--- config.mk ---
export PLATFORM = asap7
export DESIGN_NAME = mips_multicycle_ctrl
export DESIGN_NICKNAME = d
export VERILOG_FILES = /design/src/rtl/mips_ctrl_pkg.sv /design/src/rtl/mips_multicycle_ctrl_alu_decoder.sv /design/src/rtl/mips_multicycle_ctrl.sv
export SDC_FILE = /design/constraint.sdc
export NUM_CORES = 1
export LEC_CHECK = 0
export ABC_AREA = 1
export BUFFER_PORTS_ARGS = -buffer_cell BUFx2_ASAP7_75t_R
export CAP_MARGIN = 20
export CORE_MARGIN = 3
export CORE_UTILIZATION = 50
export CORNER = TC
export CTS_CLUSTER_DIAMETER = 25
export DETAILED_ROUTE_END_ITERATION = 16
export PLACE_DENSITY = 0.72
export SYNTH_ARGS = -nofsm -noshare
export SYNTH_HDL_FRONTEND = slang
export SYNTH_HIERARCHICAL = 1
export SYNTH_MINIMUM_KEEP_SIZE = 0
export SYNTH_SLANG_ARGS = --single-unit
--- constraint.sdc ---
# times in ps, capacitances in fF
create_clock -name clk -period 350 [get_ports clk]
set_input_delay 35 -clock clk [delete_from_list [all_inputs] [get_ports clk]]
set_output_delay 35 -clock clk [all_outputs]
set_load 1 [all_outputs]
--- src/rtl/mips_ctrl_pkg.sv ---
// Shared encodings for the multicycle MIPS control unit: states, opcodes,
// funct codes and datapath select values.
package mips_ctrl_pkg;

    typedef enum logic [3:0] {
        S_IDLE, S_FETCH, S_DECODE, S_MEMADR, S_MEMRD, S_MEMWB, S_MEMWR,
        S_RTYPE_EX, S_ALU_WB, S_BEQ_EX, S_ADDI_EX, S_ADDI_WB, S_JUMP_EX, S_TRAP
    } state_t;

    localparam logic [5:0] OP_RTYPE = 6'b000000;
    localparam logic [5:0] OP_LW    = 6'b100011;
    localparam logic [5:0] OP_SW    = 6'b101011;
    localparam logic [5:0] OP_BEQ   = 6'b000100;
    localparam logic [5:0] OP_ADDI  = 6'b001000;
    localparam logic [5:0] OP_J     = 6'b000010;

    localparam logic [5:0] F_ADD = 6'b100000;
    localparam logic [5:0] F_SUB = 6'b100010;
    localparam logic [5:0] F_AND = 6'b100100;
    localparam logic [5:0] F_OR  = 6'b100101;
    localparam logic [5:0] F_SLT = 6'b101010;

    localparam logic [2:0] ALU_ADD = 3'b010;
    localparam logic [2:0] ALU_SUB = 3'b110;
    localparam logic [2:0] ALU_AND = 3'b000;
    localparam logic [2:0] ALU_OR  = 3'b001;
    localparam logic [2:0] ALU_SLT = 3'b111;

    // ALUOP_NONE yields alu_ctrl=000 in states that do not use the ALU
    localparam logic [1:0] ALUOP_ADD   = 2'b00;
    localparam logic [1:0] ALUOP_SUB   = 2'b01;
    localparam logic [1:0] ALUOP_FUNCT = 2'b10;
    localparam logic [1:0] ALUOP_NONE  = 2'b11;

    localparam logic [1:0] SRCB_B      = 2'b00;
    localparam logic [1:0] SRCB_FOUR   = 2'b01;
    localparam logic [1:0] SRCB_IMM    = 2'b10;
    localparam logic [1:0] SRCB_IMM_SH = 2'b11;

    localparam logic [1:0] PC_ALU    = 2'b00;
    localparam logic [1:0] PC_ALUOUT = 2'b01;
    localparam logic [1:0] PC_JUMP   = 2'b10;

endpackage

--- src/rtl/mips_multicycle_ctrl_alu_decoder.sv ---
// ALU control decode: add/sub forced by the FSM, otherwise taken from funct.
// funct_legal is independent of alu_op so DECODE can vet R-type instructions.
module mips_alu_decoder
    import mips_ctrl_pkg::*;
(
    input  logic [1:0] alu_op,
    input  logic [5:0] funct,
    output logic [2:0] alu_ctrl,
    output logic       funct_legal
);

    logic [2:0] funct_ctrl;

    always_comb begin
        funct_legal = 1'b1;
        funct_ctrl  = ALU_ADD;
        case (funct)
            F_ADD:   funct_ctrl = ALU_ADD;
            F_SUB:   funct_ctrl = ALU_SUB;
            F_AND:   funct_ctrl = ALU_AND;
            F_OR:    funct_ctrl = ALU_OR;
            F_SLT:   funct_ctrl = ALU_SLT;
            default: funct_legal = 1'b0;
        endcase
    end

    always_comb begin
        case (alu_op)
            ALUOP_ADD:   alu_ctrl = ALU_ADD;
            ALUOP_SUB:   alu_ctrl = ALU_SUB;
            ALUOP_FUNCT: alu_ctrl = funct_ctrl;
            default:     alu_ctrl = 3'b000;
        endcase
    end

endmodule

--- src/rtl/mips_multicycle_ctrl.sv ---
// Multicycle MIPS control FSM with memory-ready handshake, wait timeout and
// sticky illegal-instruction / bus-error flags.
module mips_multicycle_ctrl
    import mips_ctrl_pkg::*;
#(
    parameter int MEM_TIMEOUT = 255
) (
    input  logic       clk,
    input  logic       rst_n,
    input  logic [5:0] opcode,
    input  logic [5:0] funct,
    input  logic       zero,
    input  logic       mem_ready,
    output logic       mem_read,
    output logic       mem_write,
    output logic       iord,
    output logic       ir_write,
    output logic       reg_dst,
    output logic       mem_to_reg,
    output logic       reg_write,
    output logic       alu_src_a,
    output logic [1:0] alu_src_b,
    output logic [2:0] alu_ctrl,
    output logic [1:0] pc_src,
    output logic       pc_en,
    output logic       illegal_op,
    output logic       bus_err
);

    localparam int CW = (MEM_TIMEOUT < 2) ? 1 : $clog2(MEM_TIMEOUT + 1);

    state_t        state, state_nx;
    logic [CW-1:0] wait_cnt;
    logic [1:0]    alu_op;
    logic          pc_write, branch, mem_wait, timeout, funct_legal;
    logic          set_ill, set_berr;

    mips_alu_decoder u_alu_dec (
        .alu_op      (alu_op),
        .funct       (funct),
        .alu_ctrl    (alu_ctrl),
        .funct_legal (funct_legal)
    );

    // Trap on the edge where the counter would reach MEM_TIMEOUT; ready wins
    assign timeout = (MEM_TIMEOUT != 0) && !mem_ready &&
                     (wait_cnt == CW'(MEM_TIMEOUT - 1));
    assign pc_en   = pc_write | (branch & zero);

    always_comb begin
        state_nx   = state;
        mem_read   = 1'b0;
        mem_write  = 1'b0;
        iord       = 1'b0;
        ir_write   = 1'b0;
        reg_dst    = 1'b0;
        mem_to_reg = 1'b0;
        reg_write  = 1'b0;
        alu_src_a  = 1'b0;
        alu_src_b  = SRCB_B;
        alu_op     = ALUOP_NONE;
        pc_src     = PC_ALU;
        pc_write   = 1'b0;
        branch     = 1'b0;
        mem_wait   = 1'b0;
        set_ill    = 1'b0;
        case (state)
            S_IDLE: state_nx = S_FETCH;
            S_FETCH: begin
                mem_read  = 1'b1;
                alu_src_b = SRCB_FOUR;
                alu_op    = ALUOP_ADD;
                ir_write  = mem_ready;
                pc_write  = mem_ready;
                mem_wait  = 1'b1;
                if (mem_ready) state_nx = S_DECODE;
            end
            S_DECODE: begin
                alu_src_b = SRCB_IMM_SH;
                alu_op    = ALUOP_ADD;
                case (opcode)
                    OP_LW, OP_SW: state_nx = S_MEMADR;
                    OP_RTYPE: begin
                        state_nx = funct_legal ? S_RTYPE_EX : S_TRAP;
                        set_ill  = !funct_legal;
                    end
                    OP_BEQ:  state_nx = S_BEQ_EX;
                    OP_ADDI: state_nx = S_ADDI_EX;
                    OP_J:    state_nx = S_JUMP_EX;
                    default: begin
                        state_nx = S_TRAP;
                        set_ill  = 1'b1;
                    end
                endcase
            end
            S_MEMADR: begin
                alu_src_a = 1'b1;
                alu_src_b = SRCB_IMM;
                alu_op    = ALUOP_ADD;
                state_nx  = (opcode == OP_LW) ? S_MEMRD : S_MEMWR;
            end
            S_MEMRD: begin
                iord     = 1'b1;
                mem_read = 1'b1;
                mem_wait = 1'b1;
                if (mem_ready) state_nx = S_MEMWB;
            end
            S_MEMWB: begin
                mem_to_reg = 1'b1;
                reg_write  = 1'b1;
                state_nx   = S_FETCH;
            end
            S_MEMWR: begin
                iord      = 1'b1;
                mem_write = 1'b1;
                mem_wait  = 1'b1;
                if (mem_ready) state_nx = S_FETCH;
            end
            S_RTYPE_EX: begin
                alu_src_a = 1'b1;
                alu_op    = ALUOP_FUNCT;
                state_nx  = S_ALU_WB;
            end
            S_ALU_WB: begin
                reg_dst   = 1'b1;
                reg_write = 1'b1;
                state_nx  = S_FETCH;
            end
            S_BEQ_EX: begin
                alu_src_a = 1'b1;
                alu_op    = ALUOP_SUB;
                branch    = 1'b1;
                pc_src    = PC_ALUOUT;
                state_nx  = S_FETCH;
            end
            S_ADDI_EX: begin
                alu_src_a = 1'b1;
                alu_src_b = SRCB_IMM;
                alu_op    = ALUOP_ADD;
                state_nx  = S_ADDI_WB;
            end
            S_ADDI_WB: begin
                reg_write = 1'b1;
                state_nx  = S_FETCH;
            end
            S_JUMP_EX: begin
                pc_src   = PC_JUMP;
                pc_write = 1'b1;
                state_nx = S_FETCH;
            end
            default: state_nx = S_TRAP;
        endcase
        set_berr = mem_wait && timeout;
        if (set_berr) state_nx = S_TRAP;
    end

    always_ff @(posedge clk or negedge rst_n) begin
        if (!rst_n) begin
            state      <= S_IDLE;
            wait_cnt   <= '0;
            illegal_op <= 1'b0;
            bus_err    <= 1'b0;
        end else begin
            state <= state_nx;
            // Any state change is an entry, so the count restarts per access
            if (state_nx != state)
                wait_cnt <= '0;
            else if (mem_wait && !mem_ready)
                wait_cnt <= wait_cnt + CW'(1);
            if (set_ill)  illegal_op <= 1'b1;
            if (set_berr) bus_err    <= 1'b1;
        end
    end

endmodule

## Word level (Yosys, flattened, before mapping)

Index checks and enable logic that the tools add are counted.
W data, S select, Z words.

- Bits in registers: 14
- Logic and storage cells: 82
- Input port bits: 16

- Add/sub/neg operators: 1
- Bitwise logic cells: 2
- Reduce and logical (&&, ||, !) cells: 20
- Equality and inequality tests: 26
- Mux-type cells: 29

Operator list:

| cell | number |
|---|---|
| $eq A6 B6 Y1 const B | 7 |
| $pmux W4 S8 | 1 |
| $eq A4 B4 Y1 const B | 5 |
| $mux W4 | 5 |
| $pmux W4 S5 | 1 |
| $eq A4 B3 Y1 const B | 4 |
| $mux W8 | 2 |
| $mux W1 | 12 |
| $pmux W2 S3 | 2 |
| $pmux W3 S4 | 1 |
| $reduce_or A5 Y1 | 2 |
| $pmux W3 S3 | 1 |
| $add A8 B1 Y8 const B | 1 |
| $eq A4 B2 Y1 const B | 2 |
| $eq A8 B8 Y1 const B | 1 |
| $reduce_or A2 Y1 | 4 |
| $reduce_or A4 Y1 | 2 |
| $eq A6 B2 Y1 const B | 1 |
| $eq A6 B3 Y1 const B | 1 |
| $eq A6 B4 Y1 const B | 1 |
| $logic_not A6 Y1 | 1 |
| $reduce_or A3 Y1 | 2 |
| $reduce_or A6 Y1 | 1 |
| $eq A4 B1 Y1 const B | 1 |
| other kinds (13) | 17 |

## Depth between registers and ports, before layout

Gate-level depths: netlist of the first run.

- Word-level depth: 9
- Depth in mapped cells: 13
- Depth with buffers taken out: 12

## Modules after synthesis

Netlist of the first run, hierarchy kept.

By module, submodules not included:

| module | area an instance (µm²) | instances | cells each |
|---|---|---|---|
| mips_multicycle_ctrl | 23.445 | 1 | 209 |
| mips_alu_decoder | 2.464 | 1 | 24 |

## Worst setup path before layout of the first run

OpenSTA, ideal clock, no wires.

- Kind: reg2reg
- From: reg state[3]
- To: reg wait_cnt[7]
- Library setup time: 24.5 ps
- Stages on the path, launching flop included: 12
- Data required time: 325.5 ps
- Data arrival time: 304.9 ps
- Clock period less this slack: 329.4 ps
- Path slack: 20.6 ps
- Path through: DFFASRHQNx1 BUFx6f NAND2x1 INVx1 NAND2x1 AOI21x1 NAND2x1 NOR2x2 NAND3x2 NOR2x1 XOR2x2 NOR2x1

- Word-level cells in the longest chain between the ends: 7
- Elaborated cells on any way between the ends: 26

RTL lines:

| element | RTL line | text |
|---|---|---|
| start: declaration | mips_multicycle_ctrl.sv:32 | `state_t state, state_nx;` |
| start signal: assignment | mips_multicycle_ctrl.sv:164 | `state <= state_nx;` |
| branches (longest 7 deep; another with $pmux W4 S8) | - |  |
| end signal: assignment | mips_multicycle_ctrl.sv:169 | `wait_cnt <= wait_cnt + CW'(1);` |
| end: declaration | mips_multicycle_ctrl.sv:33 | `logic [CW-1:0] wait_cnt;` |

Parallel ways; which one is timed is not known.
A chain may end at the register's enable or synchronous reset.

## Worst setup path in the final report of the first run

- From: reg state[2]
- To: out alu_ctrl[2]

- Word-level cells in the longest chain between the ends: 5
- Elaborated cells on any way between the ends: 12

RTL lines:

| element | RTL line | text |
|---|---|---|
| $eq A4 B2 Y1 (tied with other cells) | mips_multicycle_ctrl.sv:67 | `case (state)` |
| $reduce_or A4 Y1 (no source line) | - |  |
| $pmux W2 S3 * | mips_multicycle_ctrl.sv:67 |  |
| net alu_op[0] | mips_multicycle_ctrl.sv:34 | `logic [1:0] alu_op;` |
| $eq A2 B2 Y1 (tied with other cells) | mips_multicycle_ctrl_alu_decoder.sv:28 | `case (alu_op)` |
| $pmux W3 S3 * | mips_multicycle_ctrl_alu_decoder.sv:28 |  |
| end: declaration | mips_multicycle_ctrl.sv:23 | `output logic [2:0] alu_ctrl,` |

Mark *: on every way through the listed nets, which the timed path passes. The rest lies on a longest branch.

==> results.txt, run 1 <==
----------------------------------------------------
[Drt]
  Final ANT Viol Nets ... 0
  M2 routed wirelength after detailed routing ... roughly 210 um
  Detailed-router iteration count before antenna repair ... 3
  Routed M4 length ... between 30 and 40 um
  Residual DRC ... 0
  Routed wire per std cell ... 1.53 um
  Violation count after the first detailed-routing iteration ... 32
  Vias per Instance ... 5.48
  Total wire length after detailed routing ... between 500 and 600 um
  Count of vias placed by the detailed router ... 1988
  M3 Routed Length ... 270 um

[Synthesis]
  Number of unique standard cell types used by synthesis ... 28
  Synthesized area per cell ... 0.111 sq um
  Summed instance area of the synthesized netlist ... 25.9 sq um
  #FFs+latches synth ... 14
  Sequential cell area fraction in the yosys report ... 20.5%
  Ys Warns ... 33
  Count of mapped cells out of synthesis ... 233

[Floorplanning]
  Overall die height ... about 13 um
  Core area ... 48.1 sq um
  IO Count ... 34
  Cell Rows ... 25
  DIE WIDTH ... 13.2 um
  Die Footprint ... 174 sq um
  Starting density of the core ... 53.8%

[Power]
  Post-layout power ... 80.1 uW
  Worst IR drop on VDD ... 0.00121 V
  Total power per unit cell area ... 2380 nW/um^2
  Leakage power of the design ... 0.0335 uW

[Cells and area]
  Area growth, synth to finish ... 30.2%
  Antenna diode count ... 0
  Post-Layout Inst Area ... around 34 sq um
  Final net count ... 330
  Most frequent cells in the layout ... NOR2x1, INVx1, BUFx2, BUFx3, NAND2x1
  Fillcell total ... 312
  Most frequent standard cell in the layout excluding fill and tap cells ... NOR2x1
  Fraction of layout instances using a drive strength above 1 ... 34.2%

[GRT]
  GRT overflow ... 0
  Tot GR Track Use ... 3.86%
  M4 Track Usage GR ... 1.12%
  GR Layer Usage M2 ... 8.08%
  Largest net degree at the start of global routing ... 15
  Wire length of the first global-routing pass ... between 900 and 1000 um
  Fraction of M3 tracks used by global routing ... under 10%
  Via count of the first global-routing pass ... 1959
  Global route hottest layer ... M2

[Place]
  Cell area after placement ... 31.2 sq um
  Detailed placer's ending HPWL ... 477 um
  Worst slack, placed ... 9.57 ps
  Routability congestion estimate from global placement ... 0.547
  Port buffer count ... 33

[STA]
  Transition time at the pin with the least slew margin ... 71.4 ps
  Min setup slack post-route ... -14.3 ps
  Setup violators final ... 3
  Rel. slew slack ... 77.7%
  Fmax ... between 2000 and 3000 MHz
  Max Clock Skew ... 2.92 ps
  Clock period minus final worst setup slack ... 364 ps
  Final Max Tran Viols ... 0
  Unrepaired setup endpoints after global routing ... yes
  Final hold violations ... 0
  Period utilisation layout ... 104%

[Worst setup path]
  Arr. time, crit path ... roughly 330 ps
  Critical Path RT ... around 320 ps
  Highest fanout seen on the critical path ... 5
  Slack of the worst reg-to-reg path ... 11 ps
  Critical path class ... reg2out
  Critical Path Source Type ... flop
  Reg2Reg Launch Point ... state[2]$_DFF_PN0_
  Endpoint type of the worst setup path ... primary output
  Depth of the worst register-to-register path ... 14
  Reg2Reg Capture Point ... wait_cnt[3]$_DFFE_PN0P_

[Status]
  Violated checks ... negative setup slack
  Outcome ... finished, violations left

[Clocking]
  Clock-pin slew of the registers on the worst-case setup and hold paths ... 26 ps
  Root buffer cell ... BUFx2
  Number of sinks driven by the clock tree ... 14
  Clock network latency to the later pin of the worst-skew pair ... 43 ps
  CTS tree ... done
  Number of buffers inserted during clock tree synthesis ... 3
  Deepest clock path buffer count ... 2
  H-tree depth ... 1

[Hold path]
  Worst min-delay path class ... in2async

[Flow run]
  Max-capacitance violation count ... 0

----------------------------------------------------
repair_timing:
action,CTS,global route
gates resized for setup,7,8
endpoints found under the hold margin,14,0
setup buffers,12,5
pin swaps,8,6
setup endpoints to repair,3,6
hold buffers,1,0
worst max-delay path by stage:
| stage | from | endpoint | slack [ps] | depth (start not counted) |
|---|---|---|---|---|
| floorplan | state[3]$_DFF_PN0_ | wait_cnt[7]$_DFFE_PN0P_ | 21 | 11 |
| global placement | state[0]$_DFF_PN0_ | wait_cnt[3]$_DFFE_PN0P_ | 11 | 11 |
| detailed placement | state[0]$_DFF_PN0_ | wait_cnt[3]$_DFFE_PN0P_ | 10 | 11 |
| CTS | state[0]$_DFF_PN0_ | alu_ctrl[2] | -16 | 11 |
| global route | state[3]$_DFF_PN0_ | alu_ctrl[2] | -29 | 11 |
| finish | state[2]$_DFF_PN0_ | alu_ctrl[2] | -14 | 10 |
power breakdown:
part	internal, uW	switching (uW)	total, uW	leakage [uW]
Clock	18.3	15.6	34.0	0.000443
Sequential	29.4	0	29.4	0.00223
Combinational	5.06	11.6	16.7	0.0308
cell type report:
type	count	area, sq um	share of cell area, %
multi-input combinational	169	18.1	53.7
tie	14	0.612	1.82
tap	50	1.46	4.32
clock buffer	4	0.394	1.17
inverter	44	2.17	6.44
sequential	14	5.31	15.7
timing repair buffer	68	5.67	16.8
cells by family (layout without fill, tap and decap cells):
kind of cell           count (synthesis)  in the layout  synth area share, %
AO/OA/AOI/OAI                         30             30                 13.0
XOR/XNOR                               5              5                 3.10
buffers and inverters                 49            116                 10.6
flip-flops                            14             14                 20.5
other                                  1             14                0.169
AND/OR/NAND/NOR                      134            134                 52.7
synth_stat cells:
master       number  area share [%]
AO221x1           1            0.56
INVx6             1            0.45
XNOR2x2           2             1.2
NAND3x2           1             1.1
AOI21x1           8             3.6
BUFx2             1            0.28
NAND2x2           4             2.3
BUFx6f            3             1.7
OAI21x1          15             6.8
BUFx4f            1            0.45
AND3x1            1            0.34
AO21x1            5             1.7
AND2x2            4             1.4
NAND2x1          37              12
NOR3x1            2             1.2
INVx3             1            0.28
OR4x1             1            0.39
NOR2x1           62              21
OA21x2            1            0.39
TIEHIx1           1            0.17
INVx2             6             1.4
XOR2x2            3             1.9
DFFASRHQNx1      14              20
NOR2x2            4             2.3
INVx1            36             6.1
NAND3x1          15             9.3
OR3x1             2            0.68
OR2x2             1            0.34
per-layer routing:
metal  vias up  share of wire [%]
M4          24                6.8
M1         848                  -
M2        1030                 38
M6           0                  0
M3          86                 49
M7           -                  0
M5           0                6.3
metrics by stage:
step                cells  TNS (ps)  hold WS, ps  util (%)
global route          363     -70.3         7.01      70.1
finish                363     -25.4         8.01      70.1
detailed placement    341         0         43.7      64.8
floorplan             246         0         13.8         -
CTS                   358     -36.0         6.71      68.7
global placement      341         0         43.3      64.8
critical path, cell delays in order, from the launching register on:
cell,delay (ps)
DFFASRHQNx1,64
BUFx6f,28
NAND2x2,20
NOR2x1,17
OR4x1,42
AO21x1,31
NAND2x1,16
INVx2,14
OR2x2,26
OAI21x1,8
BUFx3,19
flip-flops by register name (all words and copies together), names as in the netlist:
| signal | flops |
|---|---|
| wait_cnt | 8 |
| illegal_op | 1 |
| bus_err | 1 |
| state | 4 |
Note: power is estimated with default switching activity, not from simulation.
==> inputs of run 2 (changes only) <==
- CORE_MARGIN: 3 -> 2
==> run 2 against run 1 <==
Compared with the run above:
- the flow still finishes with violations (negative setup slack)
- via count shrank 3.1%
- die area shrank 28%
- sequential cell count is the same
- global-route usage grew 0.89 points
- maximum frequency shrank 1.1%
- sequential power is essentially flat
- setup slack lost 4.2 ps
- critical endpoint unchanged
- first-iteration DRC count shrank 6.3%
- routed wire length shrank 15%
==> results.txt, run 2 (synthesized netlist as in run 1, its figures left out) <==
----------------------------------------------------
[Status]
  Outcome ... finished, violations left (unchanged)
  Violated checks ... negative setup slack (unchanged)

[Drt]
  Final ANT Viol Nets ... 0 (unchanged)
  M3 Routed Length ... 223 um (was 270 um)
  Highest metal layer with signal wires ... M5 (unchanged)
  Vias per Instance ... 5.44 (was 5.48)
  Count of vias placed by the detailed router ... 1927 (was 1988)
  Total wire length after detailed routing ... 472 um (was 556 um)
  M2 routed wirelength after detailed routing ... 194 um (was 211 um)
  Detailed-router iteration count before antenna repair ... 2 (was 3)
  Residual DRC ... 0 (unchanged)
  Violation count after the first detailed-routing iteration ... 30 (was 32)
  Routed wire per std cell ... 1.33 um (was 1.53 um)
  Routed M4 length ... 29 um (was 38 um)

[Place]
  Port buffer count ... 33 (unchanged)
  Post-Place Cells ... 339 (was 341)
  Routability congestion estimate from global placement ... 0.584 (was 0.547)
  Detailed placer's ending HPWL ... 418 um (was 477 um)
  Cell area after placement ... 30.9 sq um (was 31.2 sq um)

[STA]
  Unrepaired setup endpoints after global routing ... yes (unchanged)
  Max Clock Skew ... 3.02 ps (was 2.92 ps)
  Total negative slack for setup checks ... -36.5 ps (was -25.4 ps)
  Period utilisation layout ... 105% (was 104%)
  Fmax ... 2710 MHz (was 2740 MHz)
  Setup violators final ... 3 (unchanged)
  Min setup slack post-route ... -18.5 ps (was -14.3 ps)
  Final hold violations ... 0 (unchanged)
  Clock period minus final worst setup slack ... 368 ps (was 364 ps)
  Final Max Tran Viols ... 0 (unchanged)
  Rel. slew slack ... 77.6% (was 77.7%)
  Transition time at the pin with the least slew margin ... 71.8 ps (was 71.4 ps)

[GRT]
  Tot GR Track Use ... 4.75% (was 3.86%)
  GRT overflow ... 0 (unchanged)
  Via count of the first global-routing pass ... 1810 (was 1959)
  Wire length of the first global-routing pass ... 794 um (was 901 um)
  Largest net degree at the start of global routing ... 15 (unchanged)

[Clocking]
  Deepest clock path buffer count ... 2 (unchanged)
  Number of buffers inserted during clock tree synthesis ... 3 (unchanged)
  Clock-pin slew of the registers on the worst-case setup and hold paths ... 24 ps (was 26 ps)
  Root buffer cell ... BUFx2 (unchanged)
  Clock network latency to the later pin of the worst-skew pair ... 41 ps (was 43 ps)
  H-tree depth ... 1 (unchanged)
  CTS tree ... done (unchanged)
  Number of sinks driven by the clock tree ... 14 (unchanged)

[Power]
  Leakage power of the design ... 0.0309 uW (was 0.0335 uW)
  Post-layout power ... 68.7 uW (was 80.1 uW)
  Total power per unit cell area ... 2100 nW/um^2 (was 2380 nW/um^2)
  Worst IR drop on VDD ... 0.000574 V (was 0.00121 V)

[Hold path]
  Worst min-delay path class ... in2async (unchanged)

[Cells and area]
  Antenna diode count ... 0 (unchanged)
  Post-Layout Inst Area ... 32.7 sq um (was 33.7 sq um)
  Area growth, synth to finish ... 26.2% (was 30.2%)
  Largest registers ... wait_cnt x8, state x4 (unchanged)
  Register with the most flip-flops ... wait_cnt (unchanged)
  Fraction of layout instances using a drive strength above 1 ... 32.1% (was 34.2%)
  Most frequent standard cell in the layout excluding fill and tap cells ... NOR2x1 (unchanged)
  Number of flip-flops in the largest register ... 8 (unchanged)
  Area used by sequential logic in the layout ... 5.31 sq um (unchanged)
  Final net count ... 320 (was 330)
  Area of combinational cells with multiple inputs ... 18.2 sq um (was 18.1 sq um)
  Post-route insts no fill ... 354 (was 363)
  Fillcell total ... 304 (was 312)
  Most frequent cells in the layout ... NOR2x1, INVx1, BUFx2 (was NOR2x1, INVx1, BUFx2, BUFx3, NAND2x1)

[Floorplanning]
  IO Count ... 34 (unchanged)
  Core area ... 50.0 sq um (was 48.1 sq um)
  Starting density of the core ... 51.8% (was 53.8%)
  Overall die height ... 11.2 um (was 13.2 um)
  DIE WIDTH ... 11.2 um (was 13.2 um)
  Cell Rows ... 26 (was 25)
  Die Footprint ... 125 sq um (was 174 sq um)

[Worst setup path]
  Critical Path RT ... 315 ps (about the same)
  Highest fanout seen on the critical path ... 4 (was 5)
  Endpoint type of the worst setup path ... primary output (unchanged)
  Arr. time, crit path ... 334 ps (was 329 ps)
  Critical path class ... reg2out (unchanged)
  Critical Path Source Type ... flop (unchanged)

[Flow run]
  Max-capacitance violation count ... 0 (unchanged)

----------------------------------------------------
[run 2: power breakdown]
part	switching, uW	internal, uW
Sequential	0	29.5
Clock	13.7	8.88
Combinational	11.5	5.06
Total	25.3	43.4
[run 2: worst paths after layout]
check                                     endpoint                    from  cells after the start  slack, ps
max reg2reg                wait_cnt[4]$_DFFE_PN0P_      state[3]$_DFF_PN0_                     12          9
min in group clk                state[2]$_DFF_PN0_               opcode[0]                      4         38
min reg2reg                 illegal_op$_DFFE_PN0P_  illegal_op$_DFFE_PN0P_                      1         55
max in group asynchronous       state[0]$_DFF_PN0_                   rst_n                      2        322
max                                    alu_ctrl[2]      state[3]$_DFF_PN0_                     10        -18
min                        wait_cnt[2]$_DFFE_PN0P_                   rst_n                      2          8
[run 2: final cells by class]
cell class | count | share of cell area [%]
Multi-Input combinational cell | 169 | 55.6
Sequential cell | 14 | 16.2
Timing Repair Buffer | 58 | 14.5
Inverter | 44 | 6.55
Tap cell | 52 | 4.64
Tie cell | 14 | 1.87
Clock buffer | 3 | 0.669
[run 2: stage by stage]
| step | hold WS, ps | setup WS [ps] | utilization, % |
|---|---|---|---|
| 3_5_place_dp | 42.7 | 1.51 | 61.8 |
| 3_3_place_gp | 42.7 | 2.76 | 61.8 |
| 2_1_floorplan | 13.8 | 20.6 | - |
| 6_report | 8.19 | -18.5 | 65.4 |
| 5_1_grt | 7.37 | -30.7 | 65.4 |
| 4_1_cts | 8.01 | -18.3 | 64.5 |
[run 2: worst max-delay path, cell delays in order, from the launching register on]
cell,delay (ps)
DFFASRHQNx1,82
BUFx3,32
NAND2x2,12
NOR2x1,13
OR4x1,38
AO21x1,30
NAND2x1,17
INVx2,14
OR2x2,26
OAI21x1,8
BUFx3,19
[run 2: layer usage]
layer	up-vias	track usage [%]
M1	827	-
M6	0	0
M3	75	9.51
M2	999	10.6
M5	0	1.49
M4	26	1.35
M7	-	0
[run 2: what timing repair did]
| action | CTS | global route |
|---|---|---|
| hold endpoints to repair | 14 | 0 |
| setup buffers | 8 | 3 |
| hold buffers | 1 | 0 |
| pin swaps | 6 | 10 |
| endpoints found under the setup margin | 11 | 11 |
| gates resized for setup | 9 | 4 |
==> inputs of run 3 (changes only) <==
- GPL_TIMING_DRIVEN: not set -> 0
==> run 3 against run 2 <==
Compared with the run above:
- clock skew rose by 0.73 ps
- clock power rose by 47%
- sequential power barely moved
- register-to-register slack improved by 2 ps
- critical path type unchanged
- total power rose by 15%
- via count fell by 2.2%
- routed wire length fell by 1.5%
- utilization rose by 0.087 points
- largest cell class unchanged
- combinational power barely moved
- the run still ends with negative setup slack unresolved
==> results.txt, run 3 (synthesized netlist as in run 1, its figures left out) <==
----------------------------------------------------
[Drt]
  Vias per Instance ... 5.37 (was 5.44)
  Count of vias placed by the detailed router ... 1884 (was 1927)
  Residual DRC ... 0 (unchanged)
  Final ANT Viol Nets ... 0 (unchanged)
  Routed wire per std cell ... 1.32 um (was 1.33 um)
  Total wire length after detailed routing ... 465 um (was 472 um)
  Routed M4 length ... 33 um (was 29 um)
  M2 routed wirelength after detailed routing ... 190 um (was 194 um)
  Detailed-router iteration count before antenna repair ... 3 (was 2)
  Violation count after the first detailed-routing iteration ... 48 (was 30)
  M3 Routed Length ... 215 um (was 223 um)

[Flow run]
  Max-capacitance violation count ... 0 (unchanged)

[STA]
  Final Max Tran Viols ... 0 (unchanged)
  Transition time at the pin with the least slew margin ... 70.6 ps (was 71.8 ps)
  Min setup slack post-route ... -18.7 ps (was -18.5 ps)
  Fmax ... 2710 MHz (about the same)
  Setup violators final ... 3 (unchanged)
  Period utilisation layout ... 105% (about the same)
  Rel. slew slack ... 77.9% (was 77.6%)
  Max Clock Skew ... 3.75 ps (was 3.02 ps)
  Final hold violations ... 0 (unchanged)
  Unrepaired setup endpoints after global routing ... yes (unchanged)
  Clock period minus final worst setup slack ... 369 ps (was 368 ps)
  Total negative slack for setup checks ... -35.7 ps (was -36.5 ps)

[Cells and area]
  Post-route insts no fill ... 351 (was 354)
  Largest registers ... wait_cnt x8, state x4 (unchanged)
  Antenna diode count ... 0 (unchanged)
  Area growth, synth to finish ... 26.4% (was 26.2%)
  Most frequent standard cell in the layout excluding fill and tap cells ... NOR2x1 (unchanged)
  Core utilization of the finished layout ... 65.4% (about the same)
  Fraction of layout instances using a drive strength above 1 ... 32.1% (about the same)
  Number of flip-flops in the largest register ... 8 (unchanged)
  Final net count ... 316 (was 320)
  Most frequent cells in the layout ... NOR2x1, BUFx2, INVx1, NAND2x1, BUFx3 (was NOR2x1, INVx1, BUFx2)
  Register with the most flip-flops ... wait_cnt (unchanged)

[Clocking]
  Deepest clock path buffer count ... 2 (unchanged)
  CTS tree ... done (unchanged)
  Clock-pin slew of the registers on the worst-case setup and hold paths ... 26 ps (was 24 ps)
  Number of buffers inserted during clock tree synthesis ... 3 (unchanged)
  H-tree depth ... 1 (unchanged)
  Clock network latency to the later pin of the worst-skew pair ... 42 ps (was 41 ps)
  Root buffer cell ... BUFx2 (unchanged)
  Number of sinks driven by the clock tree ... 14 (unchanged)

[Worst setup path]
  Largest stage delay, worst path ... 64 ps (was 82 ps)
  Critical path class ... reg2out (unchanged)
  Highest fanout seen on the critical path ... 3 (was 4)
  Top delay family on crit path ... simple AND/OR/NAND/NOR gates (unchanged)
  Endpoint type of the worst setup path ... primary output (unchanged)
  Critical path, cell by cell ... BUFx6f -> BUFx6f -> NAND2x2 -> NOR2x1 -> OR4x1 -> AO21x1 -> NAND2x1 -> INVx2 -> OR2x2 -> OAI21x1 -> BUFx3 (was BUFx3 -> NAND2x2 -> NOR2x1 -> OR4x1 -> AO21x1 -> NAND2x1 -> INVx2 -> OR2x2 -> OAI21x1 -> BUFx3)
  Slowest stage cell on the critical path ... DFFASRHQNx1 (unchanged)
  Critical Path Source Type ... flop (unchanged)
  Most numerous cell on the critical path ... BUFx6f (was BUFx3)
  Number of buffer and inverter stages on the critical path ... 4 (was 3)
  Arr. time, crit path ... 334 ps (about the same)
  Critical Path RT ... 315 ps (about the same)

[GRT]
  Via count of the first global-routing pass ... 1763 (was 1810)
  Wire length of the first global-routing pass ... 785 um (was 794 um)
  GRT overflow ... 0 (unchanged)
  Tot GR Track Use ... 4.64% (was 4.75%)
  Largest net degree at the start of global routing ... 15 (unchanged)

[Status]
  Violated checks ... negative setup slack (unchanged)
  Outcome ... finished, violations left (unchanged)

[Place]
  Port buffer count ... 32 (was 33)
  Post-Place Cells ... 330 (was 339)
  Detailed placer's ending HPWL ... 395 um (was 418 um)
  Routability congestion estimate from global placement ... 0.556 (was 0.584)

[Power]
  Leakage power of the design ... 0.0311 uW (was 0.0309 uW)
  Total power per unit cell area ... 2420 nW/um^2 (was 2100 nW/um^2)
  Worst IR drop on VDD ... 0.000794 V (was 0.000574 V)

[Floorplanning]
  Core area ... 50.0 sq um (unchanged)
  Die Footprint ... 125 sq um (unchanged)
  IO Count ... 34 (unchanged)
  DIE WIDTH ... 11.2 um (unchanged)
  Overall die height ... 11.2 um (unchanged)
  Cell Rows ... 26 (unchanged)
  Starting density of the core ... 51.8% (unchanged)

[Hold path]
  Worst min-delay path class ... in2async (unchanged)

----------------------------------------------------
run 3: cell types whose count changed in the layout (fill, tap and decap cells not counted), sizes merged:
cell | previous run | this run
BUF | 61 | 58
run 3: path summary, 6_finish.rpt:
kind | startpoint | end | slack (ps) | depth (start not counted)
min reg2reg | illegal_op$_DFFE_PN0P_ | illegal_op$_DFFE_PN0P_ | 55 | 1
max in group asynchronous | rst_n | state[1]$_DFF_PN0_ | 323 | 2
min in group clk | opcode[0] | state[2]$_DFF_PN0_ | 38 | 4
min | rst_n | wait_cnt[6]$_DFFE_PN0P_ | 7 | 2
max reg2reg | state[0]$_DFF_PN0_ | wait_cnt[1]$_DFFE_PN0P_ | 11 | 13
max | state[3]$_DFF_PN0_ | alu_ctrl[2] | -19 | 11
run 3: worst reg2reg max path, stage by stage (launching register included):
cell and delay, ps:
DFFASRHQNx1 62, BUFx6f 24, INVx3 13, NAND2x2 16
BUFx3 22, NOR2x1 23, OAI21x1 31, BUFx3 25
OAI21x1 10, NOR2x1 20, NAND3x1 14, AOI21x1 19
NAND2x2 23, NOR2x1 19
run 3: metrics by stage:
| stage | hold slack (ps) | cell area (sq um) | worst slack, ps | total power, uW |
|---|---|---|---|---|
| final | 6.82 | 32.7 | -18.7 | 79.3 |
| after global routing | 6.42 | 32.7 | -29.4 | 82.5 |
| after CTS | 6.88 | 32.3 | -16.8 | 79.9 |
| after detailed placement | 43.1 | 30.3 | -3.86 | 46.9 |
| after global placement | 42.8 | 30.3 | -1.71 | 46.7 |
| after floorplan | 13.8 | 26.5 | 20.6 | 40.9 |
run 3: final cells by class:
type	instances	area, sq um
Multi-Input combinational cell	169	18.2
Fill cell	283	17.3
Sequential cell	14	5.31
Timing Repair Buffer	49	3.91
Inverter	44	2.19
Tap cell	52	1.52
Buffer	5	0.656
Tie cell	14	0.612
Clock buffer	4	0.394
run 3: per-layer routing:
layer	GRT usage [%]	up-vias	share of wire, %
M6	0	0	0
M4	1.26	22	7.1
M2	10.9	966	41
M3	8.85	76	46
M7	0	-	0
M5	1.53	0	5.4
M1	-	820	-
run 3: where the power goes:
group          switching, uW  internal (uW)  total, uW  leakage [uW]
Combinational           11.5           5.06       16.6        0.0284
Clock                   15.0           18.3       33.3      0.000443
Sequential                 0           29.4       29.4       0.00223
run 3: what timing repair did:
| item | 4_1_cts | 5_1_grt |
|---|---|---|
| hold endpoints to repair | 14 | 0 |
| gates resized for setup | 11 | 6 |
| setup buffers | 13 | 3 |
| setup endpoints to repair | 4 | 11 |
| hold buffers | 1 | 0 |
| pin swaps | 11 | 7 |
